The PDK used here is ASAP7 with modified .lib files: the timing, capacitance and power values were changed, while the .lef, .gds and wire RC files are unchanged. All results below are for the modified .lib, and differ from what the original PDK gives.

$ cat src/rtl/ula_pkg.sv
// Shared types for the ULA serial ALU: operation codes and controller states.
package ula_pkg;

  typedef enum logic [2:0] {
    FN_ADD   = 3'b000,
    FN_SUB   = 3'b001,
    FN_AND   = 3'b010,
    FN_OR    = 3'b011,
    FN_XNOR  = 3'b100,
    FN_NOTA  = 3'b101,
    FN_PASSA = 3'b110,
    FN_NOTB  = 3'b111
  } func_t;

  typedef enum logic [1:0] {
    ST_IDLE,
    ST_RUN,
    ST_DONE
  } state_t;

  function automatic logic is_arith(input func_t f);
    return (f == FN_ADD) || (f == FN_SUB);
  endfunction

endpackage

$ cat src/rtl/ula_slice.sv
// Combinational SLICE-bit ALU datapath reused every cycle by the serial controller.
// Carry outputs are forced low for logic funcs so the carry chain stays clean.
module ula_slice
  import ula_pkg::*;
#(
  parameter int SLICE = 1
) (
  input  logic [SLICE-1:0] a,
  input  logic [SLICE-1:0] b,
  input  func_t            func,
  input  logic             cin,
  input  logic             eq_in,
  output logic [SLICE-1:0] res,
  output logic             cout,
  output logic             eq_out,
  output logic             ctop
);

  logic [SLICE:0]   c;
  logic [SLICE-1:0] bx;
  logic [SLICE-1:0] sum;
  logic             arith;

  always_comb begin
    bx   = (func == FN_SUB) ? ~b : b;
    c    = '0;
    sum  = '0;
    c[0] = cin;
    for (int i = 0; i < SLICE; i++) begin
      sum[i]   = a[i] ^ bx[i] ^ c[i];
      c[i+1]   = (a[i] & bx[i]) | (a[i] & c[i]) | (bx[i] & c[i]);
    end
  end

  always_comb begin
    res = '0;
    case (func)
      FN_ADD, FN_SUB: res = sum;
      FN_AND:         res = a & b;
      FN_OR:          res = a | b;
      FN_XNOR:        res = ~(a ^ b);
      FN_NOTA:        res = ~a;
      FN_PASSA:       res = a;
      FN_NOTB:        res = ~b;
      default:        res = '0;
    endcase
  end

  assign arith  = is_arith(func);
  assign cout   = arith & c[SLICE];
  assign ctop   = arith & c[SLICE-1];
  assign eq_out = eq_in & (a == b);

endmodule

$ cat src/rtl/ula_serial.sv
// Multi-cycle ALU: WIDTH-bit operands processed SLICE bits per cycle, LSB first.
// Optional signed-overflow flag built only when ULA_OVERFLOW_EN is defined.
module ula_serial
  import ula_pkg::*;
#(
  parameter int WIDTH = 8,
  parameter int SLICE = 1
) (
  input  logic             clk,
  input  logic             rst_n,
  input  logic             in_valid,
  output logic             in_ready,
  input  logic [WIDTH-1:0] a,
  input  logic [WIDTH-1:0] b,
  input  logic [2:0]       func,
  output logic             out_valid,
  input  logic             out_ready,
  output logic [WIDTH-1:0] r,
  output logic             cout,
  output logic             eq,
  output logic             zero,
  output logic             ovf
);

  localparam int NSLICES = WIDTH / SLICE;
  localparam int CW      = (NSLICES > 1) ? $clog2(NSLICES) : 1;

  state_t           state, state_nx;
  logic [CW-1:0]    cnt;
  logic [WIDTH-1:0] a_q, b_q, r_q, r_nx;
  func_t            func_q;
  logic             carry, eq_q, zero_q;
  logic             accept, last;
  logic [SLICE-1:0] s_res;
  logic             s_cout, s_eq, s_ctop;

  assign accept = in_valid && in_ready;
  assign last   = (state == ST_RUN) && (cnt == CW'(NSLICES - 1));

  ula_slice #(.SLICE(SLICE)) u_slice (
    .a      (a_q[cnt*SLICE +: SLICE]),
    .b      (b_q[cnt*SLICE +: SLICE]),
    .func   (func_q),
    .cin    (carry),
    .eq_in  (eq_q),
    .res    (s_res),
    .cout   (s_cout),
    .eq_out (s_eq),
    .ctop   (s_ctop)
  );

  always_comb begin
    r_nx = r_q;
    r_nx[cnt*SLICE +: SLICE] = s_res;
  end

  always_ff @(posedge clk or negedge rst_n) begin
    if (!rst_n) state <= ST_IDLE;
    else        state <= state_nx;
  end

  always_comb begin
    state_nx  = state;
    in_ready  = 1'b0;
    out_valid = 1'b0;
    case (state)
      ST_IDLE: begin
        in_ready = 1'b1;
        if (in_valid) state_nx = ST_RUN;
      end
      ST_RUN:  if (last) state_nx = ST_DONE;
      ST_DONE: begin
        out_valid = 1'b1;
        if (out_ready) state_nx = ST_IDLE;
      end
      default: state_nx = ST_IDLE;
    endcase
  end

  // Operand/result registers; result flags are frozen from the last slice onward.
  always_ff @(posedge clk or negedge rst_n) begin
    if (!rst_n) begin
      cnt    <= '0;
      a_q    <= '0;
      b_q    <= '0;
      r_q    <= '0;
      func_q <= FN_ADD;
      carry  <= 1'b0;
      eq_q   <= 1'b0;
      zero_q <= 1'b0;
    end else if (accept) begin
      cnt    <= '0;
      a_q    <= a;
      b_q    <= b;
      r_q    <= '0;
      func_q <= func_t'(func);
      carry  <= (func == FN_SUB);
      eq_q   <= 1'b1;
      zero_q <= 1'b0;
    end else if (state == ST_RUN) begin
      cnt   <= cnt + 1'b1;
      r_q   <= r_nx;
      carry <= s_cout;
      eq_q  <= s_eq;
      if (last) zero_q <= (r_nx == '0);
    end
  end

`ifdef ULA_OVERFLOW_EN
  logic ovf_q;

  always_ff @(posedge clk or negedge rst_n) begin
    if (!rst_n)      ovf_q <= 1'b0;
    else if (accept) ovf_q <= 1'b0;
    else if (last)   ovf_q <= s_ctop ^ s_cout;
  end

  assign ovf = ovf_q;
`else
  logic unused_ctop;
  assign unused_ctop = s_ctop;
  assign ovf         = 1'b0;
`endif

  assign r    = r_q;
  assign cout = carry;
  assign eq   = eq_q;
  assign zero = zero_q;

endmodule
$ cat config.mk
export PLATFORM = asap7
export DESIGN_NAME = ula_serial
export DESIGN_NICKNAME = d
export VERILOG_FILES = /design/src/rtl/ula_pkg.sv /design/src/rtl/ula_slice.sv /design/src/rtl/ula_serial.sv
export SDC_FILE = /design/constraint.sdc
export NUM_CORES = 1
export LEC_CHECK = 0
export ABC_AREA = 1
export CORE_MARGIN = 1
export CORE_UTILIZATION = 40
export CORNER = TC
export CTS_CLUSTER_SIZE = 24
export DETAILED_ROUTE_END_ITERATION = 12
export DONT_BUFFER_PORTS = 1
export GPL_ROUTABILITY_DRIVEN = 0
export GPL_TIMING_DRIVEN = 1
export SETUP_SLACK_MARGIN = 5.0
export SLEW_MARGIN = 25
export SYNTH_ARGS = -nofsm -noshare
export SYNTH_HDL_FRONTEND = slang
export SYNTH_SLANG_ARGS = --single-unit
export TC_NLDM_LIB_FILES = /design/modified/asap7sc7p5t_AO_RVT_TT_nldm_211120.lib /design/modified/asap7sc7p5t_INVBUF_RVT_TT_nldm_220122.lib /design/modified/asap7sc7p5t_OA_RVT_TT_nldm_211120.lib /design/modified/asap7sc7p5t_SIMPLE_RVT_TT_nldm_211120.lib /design/modified/asap7sc7p5t_SEQ_RVT_TT_nldm_220123.lib
$ cat constraint.sdc
# times in ps, capacitances in fF
create_clock -name clk -period 650 [get_ports clk]
set_input_delay 65 -clock clk [delete_from_list [all_inputs] [get_ports clk]]
set_output_delay 65 -clock clk [all_outputs]
set_load 1 [all_outputs]
$ cat asap7_excerpts/config.mk
# Some lines of asap7/config.mk
# The design's config.mk overrides what is set with ?=.
export DONT_USE_CELLS          = *x1p*_ASAP7* *xp*_ASAP7*
export DONT_USE_CELLS          += SDF* ICG*
export IO_PLACER_H             ?= M4
export IO_PLACER_V             ?= M5
export PLACE_DENSITY ?= 0.60
export MIN_ROUTING_LAYER       ?= M2
export MIN_CLK_ROUTING_LAYER   ?= M4
export MAX_ROUTING_LAYER       ?= M7
$ cat asap7_excerpts/tech.lef
# Some lines of asap7/lef/asap7_tech_1x_201209.lef
LAYER M1
  TYPE ROUTING ;
  DIRECTION VERTICAL ;
  PITCH 0.036 ;
  WIDTH 0.018 ;
END M1
LAYER M2
  TYPE ROUTING ;
  DIRECTION HORIZONTAL ;
  WIDTH 0.018 ;
  PITCH 0.045 0.036 ;
END M2
LAYER M3
  TYPE ROUTING ;
  DIRECTION VERTICAL ;
  PITCH 0.036 ;
  WIDTH 0.018 ;
END M3
LAYER M4
  TYPE ROUTING ;
  DIRECTION HORIZONTAL ;
  PITCH 0.048 ;
  WIDTH 0.024 ;
END M4
LAYER M5
  TYPE ROUTING ;
  DIRECTION VERTICAL ;
  PITCH 0.048 ;
  WIDTH 0.024 ;
END M5
LAYER M6
  TYPE ROUTING ;
  DIRECTION HORIZONTAL ;
  PITCH 0.064 ;
  WIDTH 0.032 ;
END M6
LAYER M7
  TYPE ROUTING ;
  DIRECTION VERTICAL ;
  PITCH 0.064 ;
  WIDTH 0.032 ;
  TYPE ROUTING ;
  DIRECTION VERTICAL ;
END M7
# Some lines of asap7/lef/asap7sc7p5t_28_R_1x_220121a.lef
SITE asap7sc7p5t
  CLASS CORE ;
  SIZE 0.054 BY 0.270 ;
END asap7sc7p5t
$ cat asap7_excerpts/setRC.tcl
# Some lines of asap7/setRC.tcl
# Resistance in kohm and capacitance in fF, per um of wire. Final timing uses extracted values instead.
set_layer_rc -layer M2 -resistance 4.62311E-02 -capacitance 1.84542E-01
set_layer_rc -layer M3 -resistance 3.63251E-02 -capacitance 1.53955E-01
set_layer_rc -layer M4 -resistance 2.03083E-02 -capacitance 1.89434E-01
set_layer_rc -layer M5 -resistance 1.93005E-02 -capacitance 1.71593E-01
set_layer_rc -layer M6 -resistance 1.18619E-02 -capacitance 1.76146E-01
set_layer_rc -layer M7 -resistance 1.25311E-02 -capacitance 1.47030E-01
set_wire_rc -signal -resistance 3.23151E-02 -capacitance 1.73323E-01
set_wire_rc -clock -resistance 5.13971E-02 -capacitance 1.44549E-01
$ cat asap7_excerpts/modified/cells.lib
/* Modified .lib (not the original ASAP7 values) */
/* Excerpt of the modified library that the flow read. It holds, for a selection of cell families,
   the type with the most instances after synthesis of the first run. Some cells of the worst setup
   path after layout of the first run are included. Some of that path's arcs have their delay table,
   with only the index points near the path's slews and loads. Of an arc's conditions, only those
   that set its delay on the path are kept. Further tables are examples, with their first few index
   points only. All files have the units and conditions of the first. Other cells, attributes and
   tables are omitted. */
/* /design/modified/asap7sc7p5t_AO_RVT_TT_nldm_211120.lib (modified) */
library (asap7sc7p5t_AO_RVT_TT_nldm_211120) {
  delay_model : table_lookup;
  capacitive_load_unit (1,ff);
  leakage_power_unit : "1pW";
  time_unit : "1ps";
  voltage_unit : "1V";
  input_threshold_pct_fall : 50;
  input_threshold_pct_rise : 50;
  nom_voltage : 0.7;
  output_threshold_pct_fall : 50;
  output_threshold_pct_rise : 50;
  slew_lower_threshold_pct_fall : 10;
  slew_lower_threshold_pct_rise : 10;
  slew_upper_threshold_pct_fall : 90;
  slew_upper_threshold_pct_rise : 90;
  lu_table_template (delay_template_7x7_x1) {
    variable_1 : input_net_transition;
    variable_2 : total_output_net_capacitance;
  }
  cell (AO21x1_ASAP7_75t_R) {
    area : 0.08748;
    leakage_power () {
      value : 87.3598;
    }
    pin (Y) {
      direction : output;
      function : "(A1 * A2) + (B)";
    }
    pin (A1) {
      direction : input;
      capacitance : 0.617188;
      rise_capacitance : 0.617188;
      fall_capacitance : 0.607702;
    }
    pin (A2) {
      direction : input;
      capacitance : 0.632722;
      rise_capacitance : 0.632722;
      fall_capacitance : 0.632267;
    }
    pin (B) {
      direction : input;
      capacitance : 0.633518;
      rise_capacitance : 0.626606;
      fall_capacitance : 0.633518;
    }
  }
  cell (AOI21x1_ASAP7_75t_R) {
    area : 0.11664;
    pin (Y) {
      direction : output;
      function : "(!A1 * !B) + (!A2 * !B)";
      timing () {
        related_pin : "A2";
        timing_sense : negative_unate;
        timing_type : combinational;
        cell_fall (delay_template_7x7_x1) {
          index_1 ("80, 160");
          index_2 ("1.44, 2.88");
          values ( \
            "22.238, 28.7652", \
            "28.6372, 37.4044" \
          );
        }
      }
    }
    pin (A1) {
      direction : input;
      capacitance : 1.2349;
      rise_capacitance : 1.2197;
      fall_capacitance : 1.2349;
    }
    pin (A2) {
      direction : input;
      capacitance : 1.06925;
      rise_capacitance : 1.06925;
      fall_capacitance : 1.06834;
    }
    pin (B) {
      direction : input;
      capacitance : 1.25915;
      rise_capacitance : 1.25915;
      fall_capacitance : 1.25696;
    }
  }
}
/* /design/modified/asap7sc7p5t_INVBUF_RVT_TT_nldm_220122.lib (modified) */
library (asap7sc7p5t_INVBUF_RVT_TT_nldm_211120) {
  lu_table_template (delay_template_7x7_x1) {
    variable_1 : input_net_transition;
    variable_2 : total_output_net_capacitance;
  }
  cell (BUFx2_ASAP7_75t_R) {
    area : 0.0729;
    leakage_power () {
      value : 154.161;
    }
    pin (Y) {
      direction : output;
      function : "A";
      timing () {
        related_pin : "A";
        timing_sense : positive_unate;
        timing_type : combinational;
        cell_rise (delay_template_7x7_x1) {
          index_1 ("5, 10, 20");
          index_2 ("1.44, 2.88");
          values ( \
            "16.4535, 19.6749", \
            "18.1807, 21.3344", \
            "21.3194, 24.4944" \
          );
        }
      }
    }
    pin (A) {
      direction : input;
      capacitance : 0.496879;
      rise_capacitance : 0.496879;
      fall_capacitance : 0.496834;
    }
  }
  cell (INVx1_ASAP7_75t_R) {
    area : 0.04374;
    leakage_power () {
      value : 35.2996;
    }
    pin (Y) {
      direction : output;
      function : "!A";
    }
    pin (A) {
      direction : input;
      capacitance : 0.843102;
      rise_capacitance : 0.843102;
      fall_capacitance : 0.84272;
    }
  }
  cell (INVx3_ASAP7_75t_R) {
    area : 0.0729;
    pin (Y) {
      direction : output;
      function : "!A";
      timing () {
        related_pin : "A";
        timing_sense : negative_unate;
        timing_type : combinational;
        cell_fall (delay_template_7x7_x1) {
          index_1 ("80, 160, 320");
          index_2 ("5.76, 11.52");
          values ( \
            "28.0674, 39.9264", \
            "37.2044, 53.7987", \
            "48.6266, 71.602" \
          );
        }
      }
    }
    pin (A) {
      direction : input;
      capacitance : 2.40293;
      rise_capacitance : 2.40141;
      fall_capacitance : 2.40293;
    }
  }
}
/* /design/modified/asap7sc7p5t_OA_RVT_TT_nldm_211120.lib (modified) */
library (asap7sc7p5t_OA_RVT_TT_nldm_211120) {
  lu_table_template (delay_template_7x7_x1) {
    variable_1 : input_net_transition;
    variable_2 : total_output_net_capacitance;
  }
  cell (OAI21x1_ASAP7_75t_R) {
    area : 0.11664;
    leakage_power () {
      value : 92.4561;
    }
    pin (Y) {
      direction : output;
      function : "(!A1 * !A2) + (!B)";
      timing () {
        related_pin : "A1";
        timing_sense : negative_unate;
        timing_type : combinational;
        cell_fall (delay_template_7x7_x1) {
          index_1 ("5, 10");
          index_2 ("0.72, 1.44, 2.88");
          values ( \
            "9.40452, 12.0369, 17.1505", \
            "10.802, 13.468, 18.6309" \
          );
        }
      }
    }
    pin (A1) {
      direction : input;
      capacitance : 1.16802;
      rise_capacitance : 1.16802;
      fall_capacitance : 1.1519;
    }
    pin (A2) {
      direction : input;
      capacitance : 1.00012;
      rise_capacitance : 1.00012;
      fall_capacitance : 1.00004;
    }
    pin (B) {
      direction : input;
      capacitance : 1.31322;
      rise_capacitance : 1.31098;
      fall_capacitance : 1.31322;
    }
  }
}
/* /design/modified/asap7sc7p5t_SIMPLE_RVT_TT_nldm_211120.lib (modified) */
library (asap7sc7p5t_SIMPLE_RVT_TT_nldm_211120) {
  lu_table_template (delay_template_7x7_x1) {
    variable_1 : input_net_transition;
    variable_2 : total_output_net_capacitance;
  }
  power_lut_template (power_template_7x7_x1) {
    variable_1 : input_transition_time;
    variable_2 : total_output_net_capacitance;
  }
  cell (AND2x2_ASAP7_75t_R) {
    area : 0.08748;
    pin (Y) {
      direction : output;
      function : "(A * B)";
      timing () {
        related_pin : "A";
        timing_sense : positive_unate;
        timing_type : combinational;
        cell_fall (delay_template_7x7_x1) {
          index_1 ("5, 10, 20, 40");
          index_2 ("1.44, 2.88");
          values ( \
            "15.1938, 17.5742", \
            "16.511, 18.9648", \
            "19.3189, 21.6839", \
            "24.3658, 26.7989" \
          );
        }
      }
    }
    pin (A) {
      direction : input;
      capacitance : 0.560658;
      rise_capacitance : 0.560658;
      fall_capacitance : 0.545319;
    }
    pin (B) {
      direction : input;
      capacitance : 0.610534;
      rise_capacitance : 0.610189;
      fall_capacitance : 0.610534;
    }
  }
  cell (AND3x1_ASAP7_75t_R) {
    area : 0.08748;
    leakage_power () {
      value : 71.5396;
    }
    pin (Y) {
      direction : output;
      function : "(A * B * C)";
      internal_power () {
        related_pin : "C";
        rise_power (power_template_7x7_x1) {
          index_1 ("5, 10");
          index_2 ("0.72, 1.44, 2.88");
          values ( \
            "0.113457, 0.118406, 0.123725", \
            "0.109726, 0.114448, 0.1198" \
          );
        }
      }
    }
    pin (A) {
      direction : input;
      capacitance : 0.684116;
      rise_capacitance : 0.683358;
      fall_capacitance : 0.684116;
    }
    pin (B) {
      direction : input;
      capacitance : 0.641497;
      rise_capacitance : 0.641497;
      fall_capacitance : 0.627677;
    }
    pin (C) {
      direction : input;
      capacitance : 0.640656;
      rise_capacitance : 0.640656;
      fall_capacitance : 0.625561;
    }
  }
  cell (FAx1_ASAP7_75t_R) {
    area : 0.20412;
    leakage_power () {
      value : 165.507;
    }
    pin (CON) {
      direction : output;
      function : "(!A * !B) + (!A * !CI) + (!B * !CI)";
    }
    pin (SN) {
      direction : output;
      function : "(A * B * !CI) + (A * !B * CI) + (!A * B * CI) + (!A * !B * !CI)";
      timing () {
        related_pin : "CI";
        timing_sense : positive_unate;
        timing_type : combinational;
        when : "(A * !B)";
        cell_rise (delay_template_7x7_x1) {
          index_1 ("5, 10, 20, 40");
          index_2 ("0.72, 1.44");
          values ( \
            "39.2029, 53.83", \
            "40.9146, 55.5082", \
            "44.1521, 59.0624", \
            "50.2246, 65.9283" \
          );
        }
      }
    }
    pin (A) {
      direction : input;
      capacitance : 2.17408;
      rise_capacitance : 2.16972;
      fall_capacitance : 2.17408;
    }
    pin (B) {
      direction : input;
      capacitance : 2.37608;
      rise_capacitance : 2.37507;
      fall_capacitance : 2.37608;
    }
    pin (CI) {
      direction : input;
      capacitance : 1.77841;
      rise_capacitance : 1.77584;
      fall_capacitance : 1.77841;
    }
  }
  cell (NAND2x1_ASAP7_75t_R) {
    area : 0.08748;
    leakage_power () {
      value : 64.7772;
    }
    pin (Y) {
      direction : output;
      function : "(!A) + (!B)";
      timing () {
        related_pin : "B";
        timing_sense : negative_unate;
        timing_type : combinational;
        cell_rise (delay_template_7x7_x1) {
          index_1 ("40, 80, 160");
          index_2 ("0.72, 1.44");
          values ( \
            "20.0868, 25.4389", \
            "27.2926, 34.687", \
            "37.8507, 47.7893" \
          );
        }
      }
    }
    pin (A) {
      direction : input;
      capacitance : 1.27734;
      rise_capacitance : 1.27734;
      fall_capacitance : 1.23062;
    }
    pin (B) {
      direction : input;
      capacitance : 1.27753;
      rise_capacitance : 1.27561;
      fall_capacitance : 1.27753;
    }
  }
  cell (NOR2x1_ASAP7_75t_R) {
    area : 0.08748;
    leakage_power () {
      value : 75.4978;
    }
    pin (Y) {
      direction : output;
      function : "(!A * !B)";
      timing () {
        related_pin : "A";
        timing_sense : negative_unate;
        timing_type : combinational;
        cell_rise (delay_template_7x7_x1) {
          index_1 ("5, 10");
          index_2 ("0.72, 1.44, 2.88");
          values ( \
            "10.1608, 13.2324, 19.2834", \
            "11.8069, 14.9027, 20.9853" \
          );
        }
      }
      internal_power () {
        related_pin : "B";
        rise_power (power_template_7x7_x1) {
          index_1 ("5, 10, 20");
          index_2 ("0.72, 1.44, 2.88");
          values ( \
            "0.298786, 0.304642, 0.30885", \
            "0.289314, 0.298324, 0.300823", \
            "0.282809, 0.28761, 0.292945" \
          );
        }
      }
    }
    pin (A) {
      direction : input;
      capacitance : 1.28174;
      rise_capacitance : 1.23359;
      fall_capacitance : 1.28174;
    }
    pin (B) {
      direction : input;
      capacitance : 1.30199;
      rise_capacitance : 1.30199;
      fall_capacitance : 1.29883;
    }
  }
  cell (OR2x2_ASAP7_75t_R) {
    area : 0.08748;
    leakage_power () {
      value : 133.666;
    }
    pin (Y) {
      direction : output;
      function : "(A) + (B)";
      timing () {
        related_pin : "A";
        timing_sense : positive_unate;
        timing_type : combinational;
        cell_rise (delay_template_7x7_x1) {
          index_1 ("5, 10");
          index_2 ("1.44, 2.88, 5.76");
          values ( \
            "16.6342, 19.6673, 25.0932", \
            "18.2203, 21.2677, 26.6961" \
          );
        }
      }
    }
    pin (A) {
      direction : input;
      capacitance : 0.456045;
      rise_capacitance : 0.445912;
      fall_capacitance : 0.456045;
    }
    pin (B) {
      direction : input;
      capacitance : 0.468688;
      rise_capacitance : 0.468688;
      fall_capacitance : 0.467603;
    }
  }
  cell (TIEHIx1_ASAP7_75t_R) {
    area : 0.04374;
    leakage_power () {
      value : 1.13111;
    }
    pin (H) {
      direction : output;
      function : "1";
    }
  }
  cell (XOR2x2_ASAP7_75t_R) {
    area : 0.16038;
    leakage_power () {
      value : 296.726;
    }
    pin (Y) {
      direction : output;
      function : "(A * !B) + (!A * B)";
      timing () {
        related_pin : "A";
        timing_sense : negative_unate;
        timing_type : combinational;
        when : "B";
        cell_rise (delay_template_7x7_x1) {
          index_1 ("10, 20");
          index_2 ("1.44, 2.88, 5.76");
          values ( \
            "29.7423, 33.0906, 38.8296", \
            "32.6076, 35.9202, 41.6493" \
          );
        }
      }
    }
    pin (A) {
      direction : input;
      capacitance : 1.04055;
      rise_capacitance : 0.948236;
      fall_capacitance : 1.04055;
    }
    pin (B) {
      direction : input;
      capacitance : 1.0984;
      rise_capacitance : 1.0984;
      fall_capacitance : 1.0897;
    }
  }
}
/* /design/modified/asap7sc7p5t_SEQ_RVT_TT_nldm_220123.lib (modified) */
library (asap7sc7p5t_SEQ_RVT_TT_nldm_220123) {
  lu_table_template (delay_template_7x7) {
    variable_1 : input_net_transition;
    variable_2 : total_output_net_capacitance;
  }
  power_lut_template (passive_power_template_7x1) {
    variable_1 : input_transition_time;
  }
  cell (DFFASRHQNx1_ASAP7_75t_R) {
    area : 0.37908;
    leakage_power () {
      value : 375.122;
    }
    pin (QN) {
      direction : output;
      function : "IQN";
      timing () {
        related_pin : "CLK";
        timing_sense : non_unate;
        timing_type : rising_edge;
        cell_rise (delay_template_7x7) {
          index_1 ("10, 20, 40, 80");
          index_2 ("11.52, 23.04, 46.08");
          values ( \
            "83.0424, 119.385, 191.299", \
            "85.7118, 121.931, 194.086", \
            "90.0995, 126.443, 198.359", \
            "96.3563, 132.676, 204.734" \
          );
        }
      }
    }
    pin (CLK) {
      direction : input;
      capacitance : 0.555479;
      rise_capacitance : 0.555479;
      fall_capacitance : 0.553315;
      internal_power () {
        when : "(!D * !RESETN * !SETN * !QN)";
        rise_power (passive_power_template_7x1) {
          index_1 ("5, 10, 20");
          values ( \
            "0.256333, 0.253544, 0.248859" \
          );
        }
      }
    }
    pin (D) {
      direction : input;
      capacitance : 0.674015;
      rise_capacitance : 0.674015;
      fall_capacitance : 0.670506;
    }
    pin (RESETN) {
      direction : input;
      capacitance : 0.887748;
      rise_capacitance : 0.887748;
      fall_capacitance : 0.884789;
    }
    pin (SETN) {
      direction : input;
      capacitance : 1.29534;
      rise_capacitance : 1.29269;
      fall_capacitance : 1.29534;
    }
    ff (IQN,IQNN) {
      clear : "!SETN";
      clocked_on : "CLK";
      next_state : "!D";
      preset : "!RESETN";
    }
  }
}
# results with the modified .lib
======== Yosys cells after proc, flatten, opt, wreduce, memory -nomap -nowiden ========
Index checks and enable logic that the tools add are counted.
operators by class
  $add $sub $neg .......................... 1
  multipliers ............................. 0
  divide/modulo/power cells ............... 0
  order comparisons ....................... 2
  equality and inequality tests ........... 15
  shifts and indexed selects .............. 2
  multiplexer cells ....................... 22
  bitwise gates (word level) .............. 15
  reduce and logical (&&, ||, !) cells .... 12
operators by type and width
  cell                                                                                  number
  8-bit 2-to-1 mux                                                                      2
  8-bit by 4-bit variable part select with 1-bit output                                 2
  3-bit equality test (second input constant)                                           5
  1-bit 2-to-1 mux                                                                      11
  8-bit bitwise mux                                                                     1
  8-bit zero test                                                                       1
  1-bit case mux with 7 select lines                                                    1
  1-bit bitwise AND                                                                     6
  3-bit by 1-bit equality test with 1-bit output (second input constant)                2
  3-bit by 2-bit equality test with 1-bit output (second input constant)                2
  2-bit 2-to-1 mux                                                                      3
  3-bit 2-to-1 mux                                                                      2
  2-bit inequality test (second input constant)                                         3
  2-bit case mux with 3 select lines                                                    1
  3-bit by 4-bit less-than comparator with 1-bit output (second input constant)         1
  2-bit nonzero test                                                                    2
  3-bit by 1-bit adder with 3-bit output (second input constant)                        1
  1-bit demux with 3-bit select                                                         1
  3-bit by 1-bit greater-or-equal comparator with 1-bit output (second input constant)  1
  1-bit logical AND                                                                     3
  3-bit zero test                                                                       1
  1-bit inverter                                                                        3
  1-bit bitwise OR                                                                      3
  3-bit AND reduction                                                                   1
  other kinds (8)                                                                       10
word-level totals
  register bits ........................... 35
  latch bits .............................. 0
  memory bits (writable) .................. 0
  memory bits (read-only) ................. 0
  input bits .............................. 23
  output and inout port bits .............. 14
  logic and storage cells ................. 78
  memories ................................ 0

======== Longest topological paths before layout ========
Gate-level depths: netlist of the first run.
  word-level depth ........................ 11
  depth in mapped cells ................... 16
  gate-level depth less buffers ........... 15

======== Modules after synthesis ========
Synthesis of the first run repeated with hierarchy kept, for this count alone.
second synthesis, totals
  cell total of the unflattened synthesis .. 231
  area total of the unflattened synthesis .. 31.303 µm²
modules (own cells, without submodules)
  module      instances  cells an instance  area an instance (µm²)
  ula_serial  1          205                28.577
  ula_slice   1          26                 2.726

======== Least setup slack after synthesis of the first run ========
OpenSTA, ideal clock, no wires.
  path type ............................... register to register
  from .................................... register cnt[0]
  to ...................................... register zero_q, in the netlist zero
  setup time .............................. 6.6 ps
  data arrival time ....................... 400.0 ps
  data required time ...................... 643.4 ps
  setup slack ............................. 243.5 ps
  cell stages (with the launch flop) ...... 17
  buffers on the path ..................... 2
  cells stage by stage .................... DFFASRHQNx1 BUFx12f BUFx12f AOI21x1 AND2x2 OAI21x1 AND2x4 XOR2x2 FAx1 INVx1 AND2x2 AOI21x1 AOI21x1 AND2x2 AND2x4 AOI21x1 INVx2
between the ends
  longest elaborated chain between the ends .. 11
  elaborated cells on any way between the ends .. 26
  classes of those cells .................. order compare: 2; eq/ne: 1; shift: 2; mux: 8; bitwise: 8; reduce/logical: 5
ends and longest elaborated chain
  what                                                   RTL line                          RTL
  start, declared                                        ula_serial.sv:29                  logic [CW-1:0] cnt;
  start signal, assigned                                 ula_serial.sv:101                 cnt <= cnt + 1'b1;
  8-bit by 4-bit variable part select with 1-bit output  ula_serial.sv:42                  .b (b_q[cnt*SLICE +: SLICE]),
  1-bit inverter                                         ula_slice.sv:25, ula_slice.sv:44
  1-bit 2-to-1 mux                                       ula_slice.sv:25                   bx = (func == FN_SUB) ? ~b : b;
  1-bit bitwise XOR (2 in a row)                         ula_slice.sv:30                   sum[i] = a[i] ^ bx[i] ^ c[i];
  1-bit case mux with 7 select lines                     ula_slice.sv:37                   case (func)
  8-bit bitwise mux                                      ula_serial.sv:54                  r_nx[cnt*SLICE +: SLICE] = s_res;
  8-bit zero test                                        ula_serial.sv:105                 if (last) zero_q <= (r_nx == '0);
  1-bit 2-to-1 mux                                       ula_serial.sv:105
  1-bit 2-to-1 mux                                       ula_serial.sv:100                 end else if (state == ST_RUN) begin
  1-bit 2-to-1 mux                                       ula_serial.sv:91                  end else if (accept) begin
  end signal, assigned                                   ula_serial.sv:105
  end, declared                                          ula_serial.sv:32                  logic carry, eq_q, zero_q;
Several ways; a longest one is shown, not always the timed one. The select of a mux whose other input is x is not followed.
A chain may end at the register's enable or synchronous reset.

======== Final worst setup path of the first run ========
Ends and elaborated chain as after synthesis.

======== Cells and area after synthesis of the first run, for the excerpt's cell types ========
instances and area
  cell type                      number  area of all instances (µm²)
  DFFASRHQNx1                    35      13.268
  INVx1                          27      1.181
  NOR2x1                         25      2.187
  AND3x1                         24      2.100
  AO21x1                         23      2.012
  AOI21x1                        17      1.983
  AND2x2                         15      1.312
  NAND2x1                        10      0.875
  OAI21x1                        8       0.933
  BUFx2                          8       0.583
  OR2x2                          4       0.350
  XOR2x2                         2       0.321
  FAx1                           1       0.204
  INVx3                          1       0.073
  TIEHIx1                        1       0.044
  types not in the excerpt (17)  29      3.966
  all cells                      230     31.391

======== Cell delays on the worst setup path of the routed design of the first run ========
Extracted parasitics: loads include the wires, and delays are computed at the effective capacitance, not at the whole load.
start of the path
  path type ............................... register to register
  clock arrival at the launching flip-flop .. 52.6 ps
arc by arc
  cell type    arc        edges         wire delay to the input (ps)  input transition (ps)  load (fF)  cell delay (ps)  arrival at the output (ps)
  DFFASRHQNx1  CLK to QN  rise to rise  0.0                           39.1                   23.66      127.0            179.6
  INVx3        A to Y     rise to fall  1.2                           178.2                  9.19       48.5             229.3
  NAND2x1      B to Y     fall to rise  0.5                           63.2                   0.65       23.6             253.4
  AND2x2       A to Y     rise to rise  0.1                           24.8                   1.21       17.9             271.3
  OAI21x1      A1 to Y    rise to fall  0.1                           8.5                    2.56       16.9             288.3
  AND2x4       A to Y     fall to fall  0.2                           36.5                   4.18       23.9             312.4
  XOR2x2       A to Y     fall to rise  0.4                           10.1                   1.93       30.8             343.7
  FAx1         CI to SN   rise to rise  0.1                           13.1                   0.88       45.1             388.9
  INVx1        A to Y     rise to fall  0.1                           48.6                   0.57       13.8             402.7
  AND2x2       A to Y     fall to fall  0.0                           15.0                   1.30       17.6             420.4
  AOI21x1      B to Y     fall to rise  0.1                           7.2                    9.18       44.8             465.2
  AOI21x1      A2 to Y    rise to fall  1.3                           91.1                   1.88       25.2             491.7
  AND2x2       A to Y     fall to fall  0.1                           29.6                   1.18       21.3             513.1
  AND2x4       B to Y     fall to fall  0.1                           7.2                    1.13       13.1             526.2
  AOI21x1      A2 to Y    fall to rise  0.1                           5.7                    1.66       14.5             540.8
  INVx2        A to Y     rise to fall  0.1                           22.2                   0.76       8.7              549.5
end of the path
  data arrival time ....................... 549.6 ps
  data required time ...................... 701.1 ps
  setup slack ............................. 151.5 ps

# results with the modified .lib
==> results.sh, run 1 <==
export IMPL_syn_area_um2=31.4
export IMPL_worstSetupPathType="reg2reg"
export IMPL_via_count=1941
export IMPL_synth_yosys_seq_area_share_pct=42.3
export IMPL_cp_end_kind="register"
export IMPL_drcViolationCount=0
export IMPL_cp_max_fo=20
export IMPL_wl_per_cell_um=1.68
export IMPL_cellLeakagePower_nw=18.8
export IMPL_core_area_um2=76.0
export IMPL_clockBufferDepth=2
export IMPL_n_antenna_cell=0
export IMPL_drive_gt1_share_pct=16.3
export IMPL_path_cells="INVx3, NAND2x1, AND2x2, OAI21x1, AND2x4, XOR2x2, FAx1, INVx1, AND2x2, AOI21x1, AOI21x1, AND2x2, AND2x4, AOI21x1, INVx2"
export IMPL_drt_iter0_markers=75
export IMPL_grt_pass1_vias=1870
export IMPL_cellPowerDensity_mw_per_mm2=13400
export IMPL_maxCapViolations=0
export IMPL_cp_start_kind="register"
export IMPL_chipWidth_um=10.9
export IMPL_die_y_um=10.9
export IMPL_yosysTopAreaCell="DFFASRHQNx1"
export IMPL_async_flop_share_pct=100
export IMPL_cts_inserted_buffers=5
export IMPL_dieArea_um2=118
export IMPL_multi_input_area_um2=15.3
export IMPL_syn_instance_count=230
export IMPL_grtUsagem3_pct=10.8
export IMPL_slew_violations=0
export IMPL_grt_util_all_layers_pct=5.96
export IMPL_cp_data_arrival_time_ps=550
export IMPL_setup_violations_final=0
export IMPL_port_buffers=0
export IMPL_detail_route_antenna_nets=0
export IMPL_required_ps=701
export IMPL_root_buffer="BUFx2"
export IMPL_wl_m4_um=42
export IMPL_postCtsSetupRepairBufs=0
export IMPL_use_m4_pct=2.51
export IMPL_finalHoldViolations=0
export IMPL_yosysTopAreaCellShare_pct=42.3
export IMPL_tritoncts="built"
export IMPL_fmax_ghz=2.01
export IMPL_place_hpwl_um=420
export IMPL_m2_usage_pct=13.5
export IMPL_seqCellArea_um2=13.3
export IMPL_clk_latency_ps=53
export IMPL_wl_m3_um=251
export IMPL_fillers=424
export IMPL_grt_overflow=0
export IMPL_grt_first_pass_wirelength_um=902
export IMPL_ir_worst_vdd_v=0.00315
export IMPL_synth_cell_types=32
export IMPL_power_total_w=0.000461
export IMPL_min_period_over_period_pct=76.7
export IMPL_top_usage_layer="M2"
export IMPL_synth_common_cells="DFFASRHQNx1 (35), INVx1 (27), NOR2x1 (25)"
export IMPL_rsz0062_at_grt="no"
export IMPL_avgSynthCellArea_um2=0.136
export IMPL_yosysMostFrequentCell="DFFASRHQNx1"
export IMPL_cpPeakStageDelay_ps=127
export IMPL_final_cells=327
export IMPL_fin_setup_tns_ps=0
export IMPL_ys_flop_type="DFFASRHQNx1"
export IMPL_htreeDepth=2
export IMPL_run_status="finished, final reports clean"
export IMPL_routed_wl_um=550
export IMPL_cts_reportedPaths_clkPinSlew_ps=39
export IMPL_dr_pass1_iters=3
export IMPL_cts_sinks=35
export IMPL_clock_skew_ps=6.26
export IMPL_area_growth_pct=9.52
export IMPL_viasPerCell=5.94
export IMPL_grt_max_degree=36
export IMPL_num_nets_final=286
export IMPL_dpl_cell_area_um2=33.6
export IMPL_yosys_warnings=1
export IMPL_yosys_top_cells_area="DFFASRHQNx1 (42%), NOR2x1 (7.0%), AND3x1 (6.7%)"
export IMPL_fin_crit_ps=498
export IMPL_relSlewSlack_pct=44.3
export IMPL_row_count=32
export IMPL_io_pins=37
export IMPL_start_util_pct=41.3
export IMPL_worst_pin_slew_ps=178
export IMPL_fin_area_um2=34.4
export IMPL_hold_class="in2reg"
export IMPL_critPathSlowestCell="DFFASRHQNx1"
export IMPL_place_inst=318
export IMPL_wl_m2_um=229
export IMPL_ys_ff_latch=35
[per-stage QoR]
stage / hold slack [ps] / utilization (%) / setup slack [ps]
floorplan: 48.3 / - / 243
finish: 13.2 / 45.2 / 152
detailed placement: 49.4 / 44.2 / 155
global route: 9.84 / 45.2 / 130
global placement: 49.5 / 44.2 / 158
CTS: 12.6 / 45.2 / 150
[worst max-delay path, delay by kind of cell, from the launching register on]
| kind | cells | cell delay [ps] |
|---|---|---|
| DFF | 1 | 127 |
| adders and majority gates | 1 | 45 |
| buffers and inverters | 3 | 71 |
| xor gates and xnor gates | 1 | 31 |
| AOI/OAI and AO/OA | 4 | 101 |
| and+or+nand+nor | 6 | 117 |
[path summary, 6_finish.rpt]
kind                                         start                  to  slack, ps  cells past startpoint
worst min register to register      eq$_DFFE_PN0P_      eq$_DFFE_PN0P_         49                      1
min in group asynchronous                    rst_n    r[6]$_DFFE_PN0P_         47                      1
max in group asynchronous                    rst_n  b_q[2]$_DFFE_PN0P_        568                      1
worst max register to register  cnt[0]$_DFFE_PN0P_    zero$_DFFE_PN0P_        152                     15
worst min-delay path                          b[0]  b_q[0]$_DFFE_PN0P_         13                      1
worst max-delay path            cnt[0]$_DFFE_PN0P_    zero$_DFFE_PN0P_        152                     15
[layout by cell type, fill, tap and decap left out, types with 8 or more instances in the layout]
cell / instances
OAI21x1: 8
AND2x2: 15
DFFASRHQNx1: 35
NAND2x1: 10
NOR2x1: 25
TIEHIx1: 35
AO21x1: 23
AND3x1: 24
INVx1: 27
AOI21x1: 17
[routing by layer]
metal / share of wire (%) / vias to the layer above
M1: - / 771
M2: 42 / 1059
M3: 46 / 83
M4: 7.6 / 28
M5: 4.7 / 0
M6: 0 / 0
M7: 0 / -
[final cells by class]
class | instances | area share [%]
clock buffer | 7 | 1.91
inverter | 32 | 4.41
tie | 36 | 4.58
timing repair buffer | 2 | 0.466
multi-input combinational | 150 | 44.4
sequential | 35 | 38.6
clock inverter | 1 | 0.212
tap | 64 | 5.43
[cells by family (layout without fill, tap and decap cells)]
family / after synthesis / in the layout / synth area share, %
simple gates: 85 / 85 / 24.7
flops: 35 / 35 / 42.3
xor+xnor: 3 / 3 / 1.58
other cells: 2 / 36 / 0.279
fa+ha+maj: 1 / 1 / 0.650
buf+inv: 43 / 42 / 8.82
compound gates: 61 / 61 / 21.7
[power breakdown]
| part | switching [W] | internal [W] |
|---|---|---|
| Combinational | 0.000148 | 0.000124 |
| Sequential | 0.0000428 | 0.0000964 |
| Clock | 0.0000253 | 0.0000243 |
[registers in the layout, indices dropped and copies added, names as in the netlist]
name    flops
r           8
cout        1
a_q         8
b_q         8
zero        1
cnt         3
state       2
eq          1
func_q      3
[what timing repair did]
action	in CTS	in global routing
endpoints found under the hold margin	35	0
gates resized for setup	0	0
hold buffers	1	0
Power figures use the tool's default switching activity.
==> inputs of run 2 (changes only) <==
--- a/config.mk
+++ b/config.mk
@@ -5,7 +5,7 @@
 export SDC_FILE = /design/constraint.sdc
 export NUM_CORES = 1
 export LEC_CHECK = 0
-export ABC_AREA = 1
+export ABC_AREA = 0
 export CORE_MARGIN = 1
 export CORE_UTILIZATION = 40
 export CORNER = TC
==> constraint.sdc (replaced) <==
# times in ps, capacitances in fF
create_clock -name clk -period 490 [get_ports clk]
set_input_delay 49 -clock clk [delete_from_list [all_inputs] [get_ports clk]]
set_output_delay 49 -clock clk [all_outputs]
set_load 1 [all_outputs]
# results with the modified .lib
==> run 2 against run 1 <==
Worst hold slack lost 6.9 ps. First-iteration DRC count shrank 12%. Sequential share of layout area grew 1.1 points. Clock-buffer cell count shrank 1. Die area shrank 4.4%. Clock skew shrank 1.2 ps. Non-clock buffer count grew 19.
==> results.sh, run 2 <==
export IMPL_drt_iter0_markers=66
export IMPL_required_ps=526
export IMPL_syn_area_um2=29.7
export IMPL_min_period_over_period_pct=85.6
export IMPL_grt_max_degree=38
export IMPL_cp_start_kind="register"
export IMPL_io_pins=37
export IMPL_syn_instance_count=215
export IMPL_worst_pin_slew_ps=171
export IMPL_cp_data_arrival_time_ps=456
export IMPL_cellPowerDensity_mw_per_mm2=17800
export IMPL_cts_inserted_buffers=5
export IMPL_synth_compound_area_share_pct=20.1
export IMPL_reg2reg_setup_slack_ps=70
export IMPL_tritoncts="built"
export IMPL_grt_pass1_vias=1843
export IMPL_slew_violations=0
export IMPL_path_buf_inv=1
export IMPL_yosysMostFrequentCell="AO21x1"
export IMPL_cellLeakagePower_nw=18.9
export IMPL_chipWidth_um=10.6
export IMPL_rsz0062_at_grt="no"
export IMPL_viasPerCell=6.27
export IMPL_synth_simple_area_share_pct=23.2
export IMPL_finalHoldViolations=0
export IMPL_routed_wl_um=558
export IMPL_yosys_warnings=1
export IMPL_ys_flop_type="DFFASRHQNx1"
export IMPL_port_buffers=0
export IMPL_n_antenna_cell=0
export IMPL_cts_sinks=35
export IMPL_hold_class="in2reg"
export IMPL_yosysTopAreaCell="DFFASRHQNx1"
export IMPL_place_hpwl_um=406
export IMPL_grt_util_all_layers_pct=6.20
export IMPL_run_status="finished, final reports clean"
export IMPL_synth_fa_ha_area_share_pct=0.688
export IMPL_yosys_top_cells_area="DFFASRHQNx1 (45%), AO21x1 (11%), NOR2x1 (6.2%)"
export IMPL_ir_worst_vdd_v=0.00374
export IMPL_drcViolationCount=0
export IMPL_crit_family="compound AO/OA/AOI/OAI gates"
export IMPL_core_area_um2=71.9
export IMPL_final_cell_mix="AO21x1 (38), DFFASRHQNx1 (35), TIEHIx1 (35)"
export IMPL_fin_setup_tns_ps=0
export IMPL_r2r_end="r[3]$_DFFE_PN0P_"
export IMPL_power_total_w=0.000594
export IMPL_critPathLaunch="cnt[0]$_DFFE_PN0P_"
export IMPL_grt_overflow=0
export IMPL_dr_pass1_iters=4
export IMPL_cp_end_kind="register"
export IMPL_ys_ff_latch=35
export IMPL_num_nets_final=286
export IMPL_htreeDepth=2
export IMPL_r2r_start="cnt[0]$_DFFE_PN0P_"
export IMPL_yosysTopAreaCellShare_pct=44.7
export IMPL_fmax_ghz=2.38
export IMPL_crit_end="r[3]$_DFFE_PN0P_"
export IMPL_maxCapViolations=0
export IMPL_async_flop_share_pct=100
export IMPL_cts_reportedPaths_clkPinSlew_ps=36
export IMPL_r2r_cells=8
export IMPL_start_util_pct=41.3
export IMPL_crit_cells=8
export IMPL_area_growth_pct=12.7
export IMPL_synth_cell_types=36
export IMPL_synth_common_cells="AO21x1 (38), DFFASRHQNx1 (35), INVx1 (25)"
export IMPL_row_count=31
export IMPL_synth_comb_area_leader="simple AND/OR/NAND/NOR gates"
export IMPL_clk_latency_ps=50
export IMPL_dieArea_um2=113
export IMPL_clock_skew_ps=5.02
export IMPL_fin_crit_ps=420
export IMPL_via_count=2033
export IMPL_avgSynthCellArea_um2=0.138
export IMPL_grt_first_pass_wirelength_um=896
export IMPL_cpPeakStageDelay_ps=79
export IMPL_die_y_um=10.6
export IMPL_clockBufferDepth=2
export IMPL_postCtsSetupRepairBufs=0
export IMPL_detail_route_antenna_nets=0
export IMPL_setup_violations_final=0
export IMPL_path_cells="INVx1, AND3x1, AO32x1, OR3x1, FAx1, OA211x2, AND4x2, AO32x2"
export IMPL_final_common_cell="AO21x1"
export IMPL_drive_gt1_share_pct=24.0
export IMPL_root_buffer="BUFx2"
export IMPL_synth_yosys_seq_area_share_pct=44.7
export IMPL_relSlewSlack_pct=46.5
export IMPL_worstSetupPathType="reg2reg"
export IMPL_synthXorXnorAreaFrac_pct=1.08
export IMPL_cp_max_fo=9
export IMPL_critPathSlowestCell="DFFASRHQNx1"
export IMPL_wl_per_cell_um=1.72
[run 2: changes by cell type after synthesis, sizes merged, moves of 5 or more]
cell   before  now
NAND2      12    5
AOI21      17    0
OAI21       8    1
INV        32   27
AND4        0    5
AND3       24   13
AO32        2   11
AO21       23   38
OAI22       5    0
[run 2: layout make-up]
type,count,area [µm²]
fillers,372,38.4
multi-input cells,136,13.4
flip-flops and latches,35,13.3
well taps,62,1.81
repair buffers,21,1.59
tie cells,36,1.57
inverters,27,1.25
clock buffers,6,0.510
clock inverters,1,0.0583
[run 2: worst register-to-register path, stage delays in order (launching register included)]
cell and delay (ps):
DFFASRHQNx1 79, INVx1 48, AND3x1 30, AO32x1 27, OR3x1 41, FAx1 63, OA211x2 50, AND4x2 36
AO32x2 31
[run 2: how the worst min path moves through the flow]
stage	startpoint	endpoint	slack [ps]	depth (start not counted)
after floorplan	rst_n	a_q[0]$_DFFE_PN0P_	32	0
after global placement	rst_n	eq$_DFFE_PN0P_	34	0
after detailed placement	rst_n	func_q[0]$_DFFE_PN0P_	34	0
after CTS	a[3]	a_q[3]$_DFFE_PN0P_	0.2	1
after global routing	out_ready	state[1]$_DFFE_PN0P_	2	2
final	out_ready	state[1]$_DFFE_PN0P_	6	2
[run 2: logic make-up after synthesis]
family,Yosys count
compound gates,59
xor+xnor,2
fa+ha+maj,1
buf+inv,42
flops,35
other cells,2
simple gates,74
[run 2: what timing repair did]
action,4_1_cts,5_1_grt
hold buffers,2,15
resized for setup,0,0
endpoints found under the hold margin,36,15
setup endpoints to repair,0,0
[run 2: per-layer routing]
layer  track usage, %  wire length, µm  vias to the layer above
M1                  -                -                      785
M2               15.1              237                     1123
M3               11.1              250                      108
M4               2.87               54                       17
M5               1.47               17                        0
M6                  0                0                        0
M7                  0                0                        -
[run 2: stage by stage]
step | setup slack [ps] | hold slack (ps) | cells | util (%) | cell area (µm²)
finish | 70.4 | 6.29 | 324 | 46.5 | 33.4
global route | 56.7 | 2.17 | 324 | 46.5 | 33.4
CTS | 72.7 | 0.183 | 309 | 45.0 | 32.4
detailed placement | 77.1 | 33.7 | 300 | 44.0 | 31.6
global placement | 83.3 | 33.6 | 300 | 44.0 | 31.6
floorplan | 127 | 32.3 | 249 | - | 31.2
[run 2: power by group]
| group | total [W] | internal, W | switching, W |
|---|---|---|---|
| clock network | 0.0000551 | 0.0000241 | 0.0000310 |
| logic | 0.000366 | 0.000191 | 0.000175 |
| registers | 0.000173 | 0.000128 | 0.0000446 |
==> inputs of run 3 (changes only) <==
--- a/config.mk
+++ b/config.mk
@@ -5,7 +5,7 @@
 export SDC_FILE = /design/constraint.sdc
 export NUM_CORES = 1
 export LEC_CHECK = 0
-export ABC_AREA = 0
+export ABC_AREA = 1
 export CORE_MARGIN = 1
 export CORE_UTILIZATION = 40
 export CORNER = TC
# results with the modified .lib
==> run 3 against run 2 <==
Core utilization grew 0.10 points. Register-to-register slack lost 32 ps. Total power is 2.6% higher. Clock skew up 2.6 ps. Critical path depth rose by 7. Wire length rose by 3.0%. Sequential power about the same. Highest routed layer unchanged.
==> results.sh, run 3 (synthesized netlist as in run 1, its figures left out) <==
export IMPL_fmax_ghz=2.21
export IMPL_clock_skew_ps=7.58
export IMPL_viasPerCell=6.08
export IMPL_io_pins=37
export IMPL_cp_start_kind="register"
export IMPL_cp_end_kind="register"
export IMPL_maxCapViolations=0
export IMPL_hold_buffers=14
export IMPL_drcViolationCount=0
export IMPL_dieArea_um2=118
export IMPL_cp_max_fo=13
export IMPL_hold_class="in2reg"
export IMPL_wl_per_cell_um=1.68
export IMPL_cp_data_arrival_time_ps=501
export IMPL_setup_violations_final=0
export IMPL_num_nets_final=302
export IMPL_min_period_over_period_pct=92.2
export IMPL_worstSetupPathType="reg2reg"
export IMPL_grt_overflow=0
export IMPL_die_y_um=10.9
export IMPL_rsz0062_at_grt="no"
export IMPL_chipWidth_um=10.9
export IMPL_fin_crit_ps=452
export IMPL_clk_latency_ps=55
export IMPL_area_growth_pct=13.0
export IMPL_grt_max_degree=36
export IMPL_row_count=32
export IMPL_via_count=2087
export IMPL_finalHoldViolations=0
export IMPL_run_status="finished, final reports clean"
export IMPL_detail_route_antenna_nets=0
export IMPL_required_ps=539
export IMPL_dr_pass1_iters=4
export IMPL_slew_violations=0
export IMPL_cts_resized=0
export IMPL_relSlewSlack_pct=46.0
export IMPL_routed_wl_um=575
export IMPL_dpl_cell_area_um2=33.8
export IMPL_postCtsSetupRepairBufs=0
export IMPL_grt_pass1_vias=1950
export IMPL_worst_pin_slew_ps=173
export IMPL_n_antenna_cell=0
export IMPL_place_hpwl_um=427
export IMPL_drt_iter0_markers=42
export IMPL_port_buffers=0
export IMPL_tritoncts="built"
export IMPL_root_buffer="BUFx2"
export IMPL_fin_setup_tns_ps=0
export IMPL_grt_first_pass_wirelength_um=941
export IMPL_grt_util_all_layers_pct=6.08
export IMPL_cts_sinks=35
export IMPL_cts_inserted_buffers=5
export IMPL_htreeDepth=2
export IMPL_cellPowerDensity_mw_per_mm2=17200
export IMPL_final_cell_mix="DFFASRHQNx1 (35), TIEHIx1 (35), INVx1 (27)"
export IMPL_clockBufferDepth=2
export IMPL_drive_gt1_share_pct=21.1
export IMPL_fin_area_um2=35.5
export IMPL_cellLeakagePower_nw=19.9
export IMPL_cts_reportedPaths_clkPinSlew_ps=44
export IMPL_core_area_um2=76.0
export IMPL_start_util_pct=41.3
export IMPL_ir_worst_vdd_v=0.00385
run 3: cell type report:
| type | count | area (µm²) |
|---|---|---|
| clock buffer | 5 | 0.365 |
| clock inverter | 3 | 0.204 |
| fill | 405 | 40.6 |
| inverter | 32 | 1.52 |
| multi-input combinational | 150 | 15.3 |
| sequential | 35 | 13.3 |
| tap | 64 | 1.87 |
| tie | 36 | 1.57 |
| timing repair buffer | 18 | 1.41 |
run 3: stage by stage:
stage               cells  total power, W  setup WS, ps  util, %  hold WS [ps]
floorplan             264        0.000542          83.5        -          32.3
global placement      320        0.000553          53.3     44.5          33.5
detailed placement    320        0.000555          48.3     44.5          33.5
CTS                   342        0.000613          41.8     46.5         0.113
global route          343        0.000633          22.5     46.6          2.27
finish                343        0.000610          38.0     46.6          3.76
run 3: power by group:
part,switching (W),internal [W],total [W]
Combinational,0.000209,0.000172,0.000381
Clock,0.0000357,0.0000187,0.0000545
Sequential,0.0000462,0.000128,0.000174
run 3: critical path, stage by stage (launching register included):
cell and delay, ps:
DFFASRHQNx1 81, BUFx6f 38, OR2x2 26, AOI21x1 13
OAI21x1 23, AND2x4 24, XOR2x2 31, FAx1 46
INVx1 14, AND2x2 18, AOI21x1 44, AOI21x1 25
AND2x2 21, AND2x4 13, AOI21x1 14, INVx2 9
run 3: layer usage:
layer,up-vias,track usage [%],wire length [µm]
M7,-,0,0
M6,0,0,0
M5,0,2.05,20
M4,25,2.17,42
M3,96,11.7,274
M2,1162,13.9,237
M1,804,-,-
run 3: final timing paths:
kind | from | end | slack [ps] | depth (start not counted)
worst max register to register | cnt[0]$_DFFE_PN0P_ | zero$_DFFE_PN0P_ | 38 | 15
max in group asynchronous | rst_n | b_q[6]$_DFFE_PN0P_ | 425 | 1
min in group asynchronous | rst_n | cnt[0]$_DFFE_PN0P_ | 31 | 1
worst max-delay path | cnt[0]$_DFFE_PN0P_ | zero$_DFFE_PN0P_ | 38 | 15
worst min-delay path | out_ready | state[1]$_DFFE_PN0P_ | 4 | 2
worst min register to register | eq$_DFFE_PN0P_ | eq$_DFFE_PN0P_ | 49 | 1
